<file path="config.mk">
export PLATFORM = asap7
export DESIGN_NAME = clken_phase_divider_flat
export DESIGN_NICKNAME = d
export VERILOG_FILES = /design/src/rtl/clken_phase_divider_if.sv /design/src/rtl/clken_phase_divider.sv /design/src/flat_wrapper.sv
export SDC_FILE = /design/constraint.sdc
export NUM_CORES = 1
export LEC_CHECK = 0
export BUFFER_PORTS_ARGS = -buffer_cell BUFx4_ASAP7_75t_R
export CORE_MARGIN = 1
export CORE_UTILIZATION = 30
export CORNER = TC
export DETAILED_ROUTE_END_ITERATION = 8
export PLACE_DENSITY_LB_ADDON = 0.25
export SYNTH_ARGS = -nofsm -noshare
export SYNTH_HDL_FRONTEND = slang
export SYNTH_SLANG_ARGS = --single-unit
</file>
<file path="constraint.sdc">
# times in ps, capacitances in fF
create_clock -name Clk -period 220 [get_ports Clk]
set_input_delay 0 -clock Clk [delete_from_list [all_inputs] [get_ports Clk]]
set_output_delay 0 -clock Clk [all_outputs]
set_load 2 [all_outputs]
</file>
<file path="src/rtl/clken_phase_divider_if.sv">
// Signal bundle between the timing controller side and clken_phase_divider.
// Master drives the tick enable and hold; slave (the divider) drives the phase outputs.
interface clken_phase_divider_if #(
   parameter int unsigned DIVIDER    = 12,
   parameter int unsigned DEBT_WIDTH = 4
);
   localparam int unsigned PW = $clog2(DIVIDER);

   logic                  ClkEnIn;
   logic                  Hold;
   logic                  CycleEn;
   logic                  Phi2;
   logic [PW-1:0]         PhaseCount;
   logic [DEBT_WIDTH-1:0] Debt;
   logic                  CatchupReq;
   logic                  Overrun;

   modport master (
      output ClkEnIn, Hold,
      input  CycleEn, Phi2, PhaseCount, Debt, CatchupReq, Overrun
   );

   modport slave (
      input  ClkEnIn, Hold,
      output CycleEn, Phi2, PhaseCount, Debt, CatchupReq, Overrun
   );
endinterface

</file>
<file path="src/rtl/clken_phase_divider.sv">
// Divides the master-tick enable into a CPU-cycle pulse and Phi2 level, banking held-off cycles.
// Define CLKEN_PHASE_DIVIDER_CATCHUP_EN to enable debt banking and idle-clock catch-up.
module clken_phase_divider #(
   parameter int unsigned DIVIDER    = 12,
   parameter int unsigned PHI_SPLIT  = 6,
   parameter int unsigned DEBT_WIDTH = 4
) (
   input  logic                   Clk,
   input  logic                   Reset,
   clken_phase_divider_if.slave   bus
);
   localparam int unsigned   PW    = $clog2(DIVIDER);
   localparam logic [PW-1:0] LAST  = PW'(DIVIDER - 1);
   localparam logic [PW-1:0] SPLIT = PW'(PHI_SPLIT);

   logic [PW-1:0] phase_q, phase_nxt;
   logic          cycle_q, cycle_nxt;
   logic          phi2_q;
   logic          overrun_q, overrun_nxt;
   logic          boundary;

   assign boundary = bus.ClkEnIn && (phase_q == LAST);

   always_comb begin
      phase_nxt = phase_q;
      if (bus.ClkEnIn) begin
         phase_nxt = boundary ? '0 : phase_q + PW'(1);
      end
   end

`ifdef CLKEN_PHASE_DIVIDER_CATCHUP_EN
   localparam logic [DEBT_WIDTH-1:0] DEBT_MAX = '1;

   logic [DEBT_WIDTH-1:0] debt_q, debt_nxt;
   logic                  catchup_q;

   // A boundary always wins over repayment; catch-up only uses idle, unheld clocks.
   always_comb begin
      cycle_nxt   = 1'b0;
      overrun_nxt = overrun_q;
      debt_nxt    = debt_q;
      if (boundary && bus.Hold) begin
         if (debt_q != DEBT_MAX) begin
            debt_nxt = debt_q + DEBT_WIDTH'(1);
         end else begin
            overrun_nxt = 1'b1;
         end
      end else if (boundary) begin
         cycle_nxt = 1'b1;
      end else if (!bus.Hold && !bus.ClkEnIn && (debt_q != '0)) begin
         cycle_nxt = 1'b1;
         debt_nxt  = debt_q - DEBT_WIDTH'(1);
      end
   end

   always_ff @(posedge Clk) begin
      if (Reset) begin
         debt_q    <= '0;
         catchup_q <= 1'b0;
      end else begin
         debt_q    <= debt_nxt;
         catchup_q <= (debt_nxt != '0);
      end
   end

   assign bus.Debt       = debt_q;
   assign bus.CatchupReq = catchup_q;
`else
   always_comb begin
      cycle_nxt   = 1'b0;
      overrun_nxt = overrun_q;
      if (boundary && bus.Hold) begin
         overrun_nxt = 1'b1;
      end else if (boundary) begin
         cycle_nxt = 1'b1;
      end
   end

   assign bus.Debt       = {DEBT_WIDTH{1'b0}};
   assign bus.CatchupReq = 1'b0;
`endif

   always_ff @(posedge Clk) begin
      if (Reset) begin
         phase_q   <= '0;
         cycle_q   <= 1'b0;
         phi2_q    <= 1'b0;
         overrun_q <= 1'b0;
      end else begin
         phase_q   <= phase_nxt;
         cycle_q   <= cycle_nxt;
         phi2_q    <= (phase_nxt >= SPLIT);
         overrun_q <= overrun_nxt;
      end
   end

   assign bus.PhaseCount = phase_q;
   assign bus.CycleEn    = cycle_q;
   assign bus.Phi2       = phi2_q;
   assign bus.Overrun    = overrun_q;
endmodule
</file>
<file path="src/flat_wrapper.sv">
// flat-port wrapper written by rule: the top's interface ports become plain ports
module clken_phase_divider_flat 
#(
   parameter int unsigned DIVIDER    = 12,
   parameter int unsigned PHI_SPLIT  = 6,
   parameter int unsigned DEBT_WIDTH = 4
)
  (Clk, Reset, bus_ClkEnIn, bus_Hold, bus_CycleEn, bus_Phi2, bus_PhaseCount, bus_Debt, bus_CatchupReq, bus_Overrun);
  clken_phase_divider_if #(.DIVIDER(DIVIDER), .DEBT_WIDTH(DEBT_WIDTH)) bus_i ();
  input  logic Clk;
  input  logic Reset;
  input wire logic [$bits(bus_i.ClkEnIn)-1:0] bus_ClkEnIn;
  input wire logic [$bits(bus_i.Hold)-1:0] bus_Hold;
  output wire logic [$bits(bus_i.CycleEn)-1:0] bus_CycleEn;
  output wire logic [$bits(bus_i.Phi2)-1:0] bus_Phi2;
  output wire logic [$bits(bus_i.PhaseCount)-1:0] bus_PhaseCount;
  output wire logic [$bits(bus_i.Debt)-1:0] bus_Debt;
  output wire logic [$bits(bus_i.CatchupReq)-1:0] bus_CatchupReq;
  output wire logic [$bits(bus_i.Overrun)-1:0] bus_Overrun;
  assign bus_i.ClkEnIn = bus_ClkEnIn;
  assign bus_i.Hold = bus_Hold;
  assign bus_CycleEn = bus_i.CycleEn;
  assign bus_Phi2 = bus_i.Phi2;
  assign bus_PhaseCount = bus_i.PhaseCount;
  assign bus_Debt = bus_i.Debt;
  assign bus_CatchupReq = bus_i.CatchupReq;
  assign bus_Overrun = bus_i.Overrun;
  clken_phase_divider #(.DIVIDER(DIVIDER), .PHI_SPLIT(PHI_SPLIT), .DEBT_WIDTH(DEBT_WIDTH)) u_core (.Clk(Clk), .Reset(Reset), .bus(bus_i));
endmodule
</file>
# After elaboration in Yosys (flattened, before gate mapping)
# Index checks and enable logic that the tools add are counted.
# word_totals
in_bits	4
register_bits	7
output_inout_bits	12
elab_cells	13
# classes
reduce_logical	3
muxes	3
n_addsub	1
magnitude_cmp	1
n_eq_ne	1
# ops
op	n
4-bit 2-to-1 mux	2
4-bit by 1-bit adder with 4-bit output, second input constant	1
4-bit == test, second input constant	1
4-bit by 3-bit >= comparator with 1-bit output, second input constant	1
1-bit logical AND	2
2-bit OR reduction	1
1-bit 2-to-1 mux	1

# Longest topological paths before layout
# Gate-level depths: netlist of run 1.
# logic_depth
word_depth	5
depth_mapped	3
depth_no_buf	3

# Worst setup path before layout of run 1
# Ideal clock, no wire load.
# synth_path
kind	reg-to-reg
start	register u_core.phase_q[0], in the netlist u_core.bus.PhaseCount[0]
end	register u_core.phase_q[3], in the netlist u_core.bus.PhaseCount[3]
setup_time_ps	17.5
path_stages_with_launch	4
required_ps	202.5
arrival_time_ps	152.3
n_path_buf	0
setup_slack_ps	50.2
period_less_slack_ps	169.8
path_cell_list	DFFHQNx1 INVx3 AND5x1 OA21x2
# synth_via
elab_chain_cells	4
word_cells_on_any_way	5
classes_between	1 x add/sub; 1 x eq/ne; 2 x mux; 1 x reduce/logical
# synth_lines
item	line_no	source
start: declaration	clken_phase_divider.sv:16	logic [PW-1:0] phase_q, phase_nxt;
start signal: assignment	clken_phase_divider.sv:90	phase_q <= phase_nxt;
branches (longest 2 deep; another with 4-bit by 1-bit adder with 4-bit output)	-	
4-bit 2-to-1 mux *	clken_phase_divider.sv:27	phase_nxt = boundary ? '0 : phase_q + PW'(1);
4-bit 2-to-1 mux *	clken_phase_divider.sv:26	if (bus.ClkEnIn) begin
# Every way passes the cells marked *.
# A chain may end at the register's enable or synchronous reset.

# Worst setup path in the final report of run 1
# Same ends and word-level chain as after synthesis.

==> results.py, run 1 <==
metrics = {
    "synthesis": {
        "synth_comb_area_leader": "simple AND/OR/NAND/NOR gates",
        "synthesis.area_um2": 5.35,
        "yosys.area_share.simple": 0.245,
        "synth_compound_area_frac": 0.169,
        "synth_top_area_share": 0.381,
        "yosysTopAreaCell": "DFFHQNx1",
        "yosys-top-cells-area": "DFFHQNx1, BUFx2, OR3x1",
        "synthCells": 44,
        "ys_ff_latch": 7,
        "ys_warn_count": 1,
        "ys_types": 21,
        "yosys.area_share.adder": 0,
        "yosysSeqAreaShare": 0.381,
        "synth_area_per_cell_um2": 0.122,
        "synth-xor-area-share": 0.0300,
    },
    "floorplan": {
        "start_util": 0.318,
        "die_h_um": 6.22,
        "fp.dieW_um": 6.22,
        "rows": 15,
        "io-pin-count": 16,
        "dieArea_um2": 38.7,
        "core_area_um2": 16.8,
    },
    "clock_network": {
        "cts_tree": "built",
        "root_buffer": "BUFx2",
        "cts_resized": 0,
        "clk_pin_slew_worst_paths_ps": 15,
        "cts_buffer_depth": 2,
        "cts_buffers": 3,
        "htreeDepth": 1,
        "insertion_delay_ps": 37,
        "cts.sinks": 7,
    },
    "worst_setup_path": {
        "r2r-start": "u_core.bus.PhaseCount[0]",
        "crit_end": "u_core.bus.PhaseCount[3]",
        "crit_buf_inv": 1,
        "cp_slowest_cell": "DFFHQNx1",
        "r2r_end": "u_core.bus.PhaseCount[3]",
        "path_max_fanout": 6,
        "required_ps": 246,
        "cp_slowest_stage_delay_ps": 74,
        "crit_type": "reg2reg",
        "crit_cells": 3,
        "cp-start-kind": "flip-flop",
        "crit_family": "flip-flops",
        "endpoint_kind": "flip-flop",
        "reg2regPathDepth": 3,
        "crit_path_start": "u_core.bus.PhaseCount[0]",
        "cp_data_arrival_time_ps": 195,
        "path_cells": "INVx3 -> AND5x1 -> OA21x2",
        "r2r_setup_slack_ps": 51,
    },
    "sta": {
        "rsz0062_at_grt": "false",
        "hold_viol": 0,
        "fmax_mhz": 5930,
        "hold_slack_ps": 7.51,
        "slew_viol_final": 0,
        "min_period_over_period": 0.766,
        "skew_ps": 1.74,
        "period_needed_ps": 169,
        "worst_slack_ps": 51.4,
        "max_slew_margin": 0.809,
        "setup_viol_count_final": 0,
        "finalSetupTns_ps": 0,
        "worstMarginPinSlew_ps": 61.3,
    },
    "final_layout": {
        "fillers": 101,
        "multi_input_area_um2": 2.38,
        "drive_above_1_share": 0.517,
        "nets": 65,
        "syn2layout_area_growth_pct": 41.4,
        "diodes": 0,
        "fin_cells": 90,
        "seq_area_um2": 2.04,
        "fin_util": 0.449,
    },
    "power_and_ir_drop": {
        "power_switching_mw": 0.0228,
        "comb_power_share": 0.161,
        "switching_share": 0.259,
        "pwr-share-clk": 0.366,
        "vdd_drop_max_uv": 2820,
        "power_leakage_nw": 6.57,
        "seqPwrFrac": 0.473,
        "p_int_mw": 0.0649,
        "p_per_area_nw_per_um2": 11600,
    },
    "place": {
        "dp_cells": 83,
        "io_buffers": 10,
        "dpl.hpwl_um": 72.6,
        "place_ws_ps": 49.6,
        "gp_congestion": 0.463,
    },
    "detailed_routing": {
        "antenna_left": 0,
        "firstDrtPassIters": 2,
        "first_iter_violations": 3,
        "wl_per_cell_um": 1.00,
        "drc": 0,
        "vias": 385,
        "wirelength_um": 90,
        "via_per_inst": 4.28,
    },
    "global_route": {
        "grt_use_m3": 0.0549,
        "grt_pass1_wl_um": 149,
        "grt_pass1_vias": 389,
        "gr-max-usage-layer": "M2",
        "track_usage": 0.0336,
        "grt_max_degree": 8,
        "globalRoutem4Util": 0.0336,
        "overflow": 0,
        "m2_usage": 0.0605,
    },
    "worst_hold_path": {
        "hold_path_depth": 4,
        "hold_class": "in2reg",
    },
    "flow_run": {
        "drv_cap": 0,
    },
    "status": {
        "status": "complete, no violations",
    },
}
layout by cell type (no fill, tap or decap):
master / instances
NOR2x1: 2
TIELOx1: 5
OR3x1: 3
DFFHQNx1: 7
BUFx4: 10
AO21x1: 2
XNOR2x2: 1
OA21x2: 1
INVx2: 4
OA211x2: 1
OA31x2: 1
AO22x2: 1
AND2x2: 2
OAI22x1: 1
AND5x1: 1
AND3x1: 1
NOR3x1: 1
BUFx2: 7
INVx1: 5
AND4x2: 2
INVx3: 1
OR4x1: 1
tightest hold or removal path, cell delays in order:
cell and delay (ps):
BUFx2 13, BUFx4 22, OR3x1 15, NOR2x1 8
Yosys cell counts (all sizes together):
cell type and count:
XNOR2 1, AND2 2, OA21 1, INV 10
TIELO 1, NOR2 2, AO22 1, OAI22 1
OA211 1, NOR3 1, BUF 5, OR3 3
DFFHQN 7, AO21 2, AND4 2, OA31 1
AND5 1, OR4 1, AND3 1
per-layer routing:
metal,routed length [um],part of all wire,vias up
M7,0,0,-
M6,0,0,0
M5,7,0.078,0
M4,13,0.14,11
M3,35,0.39,22
M2,34,0.38,185
M1,-,-,167
layout make-up:
class                           instances  share of cell area
Multi-Input combinational cell         21               0.314
Sequential cell                         7               0.270
Timing Repair Buffer                   13               0.164
Tap cell                               30               0.116
Inverter                               10              0.0694
Clock buffer                            4              0.0385
Tie cell                                5              0.0289
flip-flops by register name, summed over array words and instances (netlist names):
signal / cells
u_core.bus.Phi2: 1
u_core.bus.Overrun: 1
u_core.bus.PhaseCount: 4
u_core.bus.CycleEn: 1
worst min path at each step:
stage	startpoint	endpoint	slack, ps
after floorplan	Reset	u_core.bus.Overrun	-5
after global placement	Reset	u_core.bus.Overrun	23
after detailed placement	Reset	u_core.bus.Overrun	23
after CTS	bus_Hold	u_core.bus.CycleEn	7
after global routing	bus_Hold	u_core.bus.CycleEn	7
final	bus_Hold	u_core.bus.CycleEn	8
stage by stage:
stage | instance area [um^2] | power [mW]
2_1_floorplan | 5.53 | 0.0523
3_3_place_gp | 7.06 | 0.0558
3_5_place_dp | 7.06 | 0.0558
4_1_cts | 7.57 | 0.0885
5_1_grt | 7.57 | 0.0909
6_report | 7.57 | 0.0877
timing repair:
action | in CTS | in global routing
hold endpoints to repair | 2 | 0
setup buffers | 0 | 0
hold buffers | 3 | 0
logic make-up after synthesis:
kind of cell | Yosys count
DFF | 7
and+or+nand+nor | 13
other | 1
buffers and inverters | 15
AOI/OAI and AO/OA | 7
xor gates and xnor gates | 1
power by group through the flow:
stage | clock (mW) | sequential (mW) | combinational, mW
after floorplan | 0 | 0.0424 | 0.00985
after global placement | 0 | 0.0425 | 0.0133
after detailed placement | 0 | 0.0426 | 0.0132
after CTS | 0.0329 | 0.0414 | 0.0142
after global routing | 0.0346 | 0.0415 | 0.0147
final | 0.0321 | 0.0414 | 0.0141
No activity file was read; power rests on OpenSTA's default activity.
==> run 2, diff against run 1 <==
- clock period: 220 -> 160 ps (I/O delays scaled with it)
==> run 2 against run 1 <==
Compared with the run above:
- the flow now finishes with violations (negative setup slack)
- clock skew is 0.32 ps higher
- largest cell class unchanged
- critical path type unchanged
- clock power is 37% higher
- largest power group unchanged
- cell count is 6.7% higher
- via count is 5.5% higher
- clock-buffer cell count stayed put
- hold slack better by 0.27 ps
- first-iteration DRC count grew to 3.0 times the previous value
- combinational power is 78% higher
==> results.py, run 2 (same netlist as run 1, synthesis figures left out) <==
metrics = {
    "detailed_routing": {
        "firstDrtPassIters": 2,
        "m4_length_um": 15,
        "wl_per_cell_um": 0.979,
        "m2_length_um": 34,
        "wirelength_um": 94,
        "first_iter_violations": 9,
        "drc": 0,
        "via_per_inst": 4.23,
        "wl_m3_um": 38,
        "vias": 406,
        "antenna_left": 0,
    },
    "floorplan": {
        "start_util": 0.318,
        "fp.dieW_um": 6.22,
        "rows": 15,
        "core_area_um2": 16.8,
        "die_h_um": 6.22,
        "io-pin-count": 16,
        "dieArea_um2": 38.7,
    },
    "worst_setup_path": {
        "endpoint_kind": "flip-flop",
        "path_max_fanout": 6,
        "cp_data_arrival_time_ps": 188,
        "cp-start-kind": "flip-flop",
        "required_ps": 186,
        "crit_type": "reg2reg",
    },
    "power_and_ir_drop": {
        "p_per_area_nw_per_um2": 15400,
        "comb_power_share": 0.200,
        "power_switching_mw": 0.0322,
        "switching_share": 0.256,
        "vdd_drop_max_uv": 4200,
        "p_int_mw": 0.0936,
        "power.total_mw": 0.126,
        "pwr-share-clk": 0.350,
        "seqPwrFrac": 0.450,
        "power_leakage_nw": 7.72,
    },
    "sta": {
        "worst_slack_ps": -2.05,
        "rsz0062_at_grt": "true",
        "hold_viol": 0,
        "skew_ps": 2.06,
        "setup_viol_count_final": 1,
        "min_period_over_period": 1.01,
        "period_needed_ps": 162,
        "max_slew_margin": 0.821,
        "worstMarginPinSlew_ps": 57.2,
        "slew_viol_final": 0,
        "fmax_mhz": 6170,
        "finalSetupTns_ps": -2.05,
    },
    "place": {
        "dp_cells": 87,
        "dpl.hpwl_um": 77.7,
        "io_buffers": 10,
        "gp_congestion": 0.468,
    },
    "global_route": {
        "grt_pass1_vias": 400,
        "grt_pass1_wl_um": 152,
        "track_usage": 0.0357,
        "grt_max_degree": 8,
        "overflow": 0,
    },
    "status": {
        "violations": "negative setup slack",
        "status": "complete, but fails checks",
    },
    "clock_network": {
        "clk_pin_slew_worst_paths_ps": 15,
        "cts_tree": "built",
        "cts_buffer_depth": 2,
        "root_buffer": "BUFx2",
        "cts.sinks": 7,
        "htreeDepth": 1,
        "insertion_delay_ps": 37,
        "cts_buffers": 3,
    },
    "final_layout": {
        "syn2layout_area_growth_pct": 52.3,
        "fin_cells": 96,
        "diodes": 0,
        "final_cell_mix": "BUFx4, BUFx2, BUFx3, DFFHQNx1",
        "final_common_cell": "BUFx4",
        "nets": 71,
        "drive_above_1_share": 0.576,
        "largest_reg_flops": 4,
        "fin_util": 0.484,
    },
    "flow_run": {
        "drv_cap": 0,
    },
    "worst_hold_path": {
        "hold_class": "in2reg",
    },
}
-- run 2: cell count changes in the layout (fill, tap and decap cells not counted) --
cell	change
BUFx6f	+1
DFFHQNx2	+1
DFFHQNx1	-1
BUFx3	+6
BUFx4	-1
-- run 2: power groups by stage --
stage	sequential [mW]	clock [mW]	combinational, mW
floorplan	0.0583	0	0.0136
global placement	0.0581	0	0.0214
detailed placement	0.0581	0	0.0214
CTS	0.0565	0.0447	0.0237
global route	0.0567	0.0475	0.0263
finish	0.0567	0.0441	0.0251
-- run 2: worst paths after layout --
| check | startpoint | endpoint | slack, ps | depth (start not counted) |
|---|---|---|---|---|
| max | u_core.bus.PhaseCount[0] | u_core.bus.PhaseCount[3] | -2 | 3 |
| min | bus_Hold | u_core.bus.CycleEn | 8 | 4 |
| max reg2reg | u_core.bus.PhaseCount[0] | u_core.bus.PhaseCount[3] | -2 | 3 |
| min reg2reg | u_core.bus.Overrun | u_core.bus.Overrun | 52 | 1 |
-- run 2: per-layer routing --
layer,global-route usage,up-vias,part of all wire
M7,0,-,0
M6,0,0,0
M5,0.0273,0,0.064
M4,0.0382,11,0.16
M3,0.0558,19,0.40
M2,0.0595,197,0.36
M1,-,179,-
-- run 2: stage by stage --
stage / area [um^2] / hold slack, ps / setup slack (ps)
floorplan: 5.53 / -5.13 / -6.74
global placement: 7.41 / 23.2 / -4.08
detailed placement: 7.41 / 23.6 / -4.73
CTS: 8.02 / 7.48 / -4.00
global route: 8.15 / 7.04 / -6.69
finish: 8.15 / 7.77 / -2.05
-- run 2: timing repair --
action	in CTS	in global routing
endpoints found under the hold margin	2	0
pin swaps	1	1
endpoints found under the setup margin	4	8
setup buffers	1	1
gates resized for setup	1	2
hold buffers	3	0
-- run 2: worst max-delay path, cell delays in order (launching register included) --
cell      delay (ps)
DFFHQNx2          73
INVx3             17
AND5x1            37
OA21x2            22
-- run 2: final cells by class --
cell class / count / area, um^2
Fill cell: 100 / 8.69
Multi-Input combinational cell: 21 / 2.38
Sequential cell: 7 / 2.06
Timing Repair Buffer: 19 / 1.81
Tap cell: 30 / 0.875
Inverter: 10 / 0.525
Clock buffer: 4 / 0.292
Tie cell: 5 / 0.219
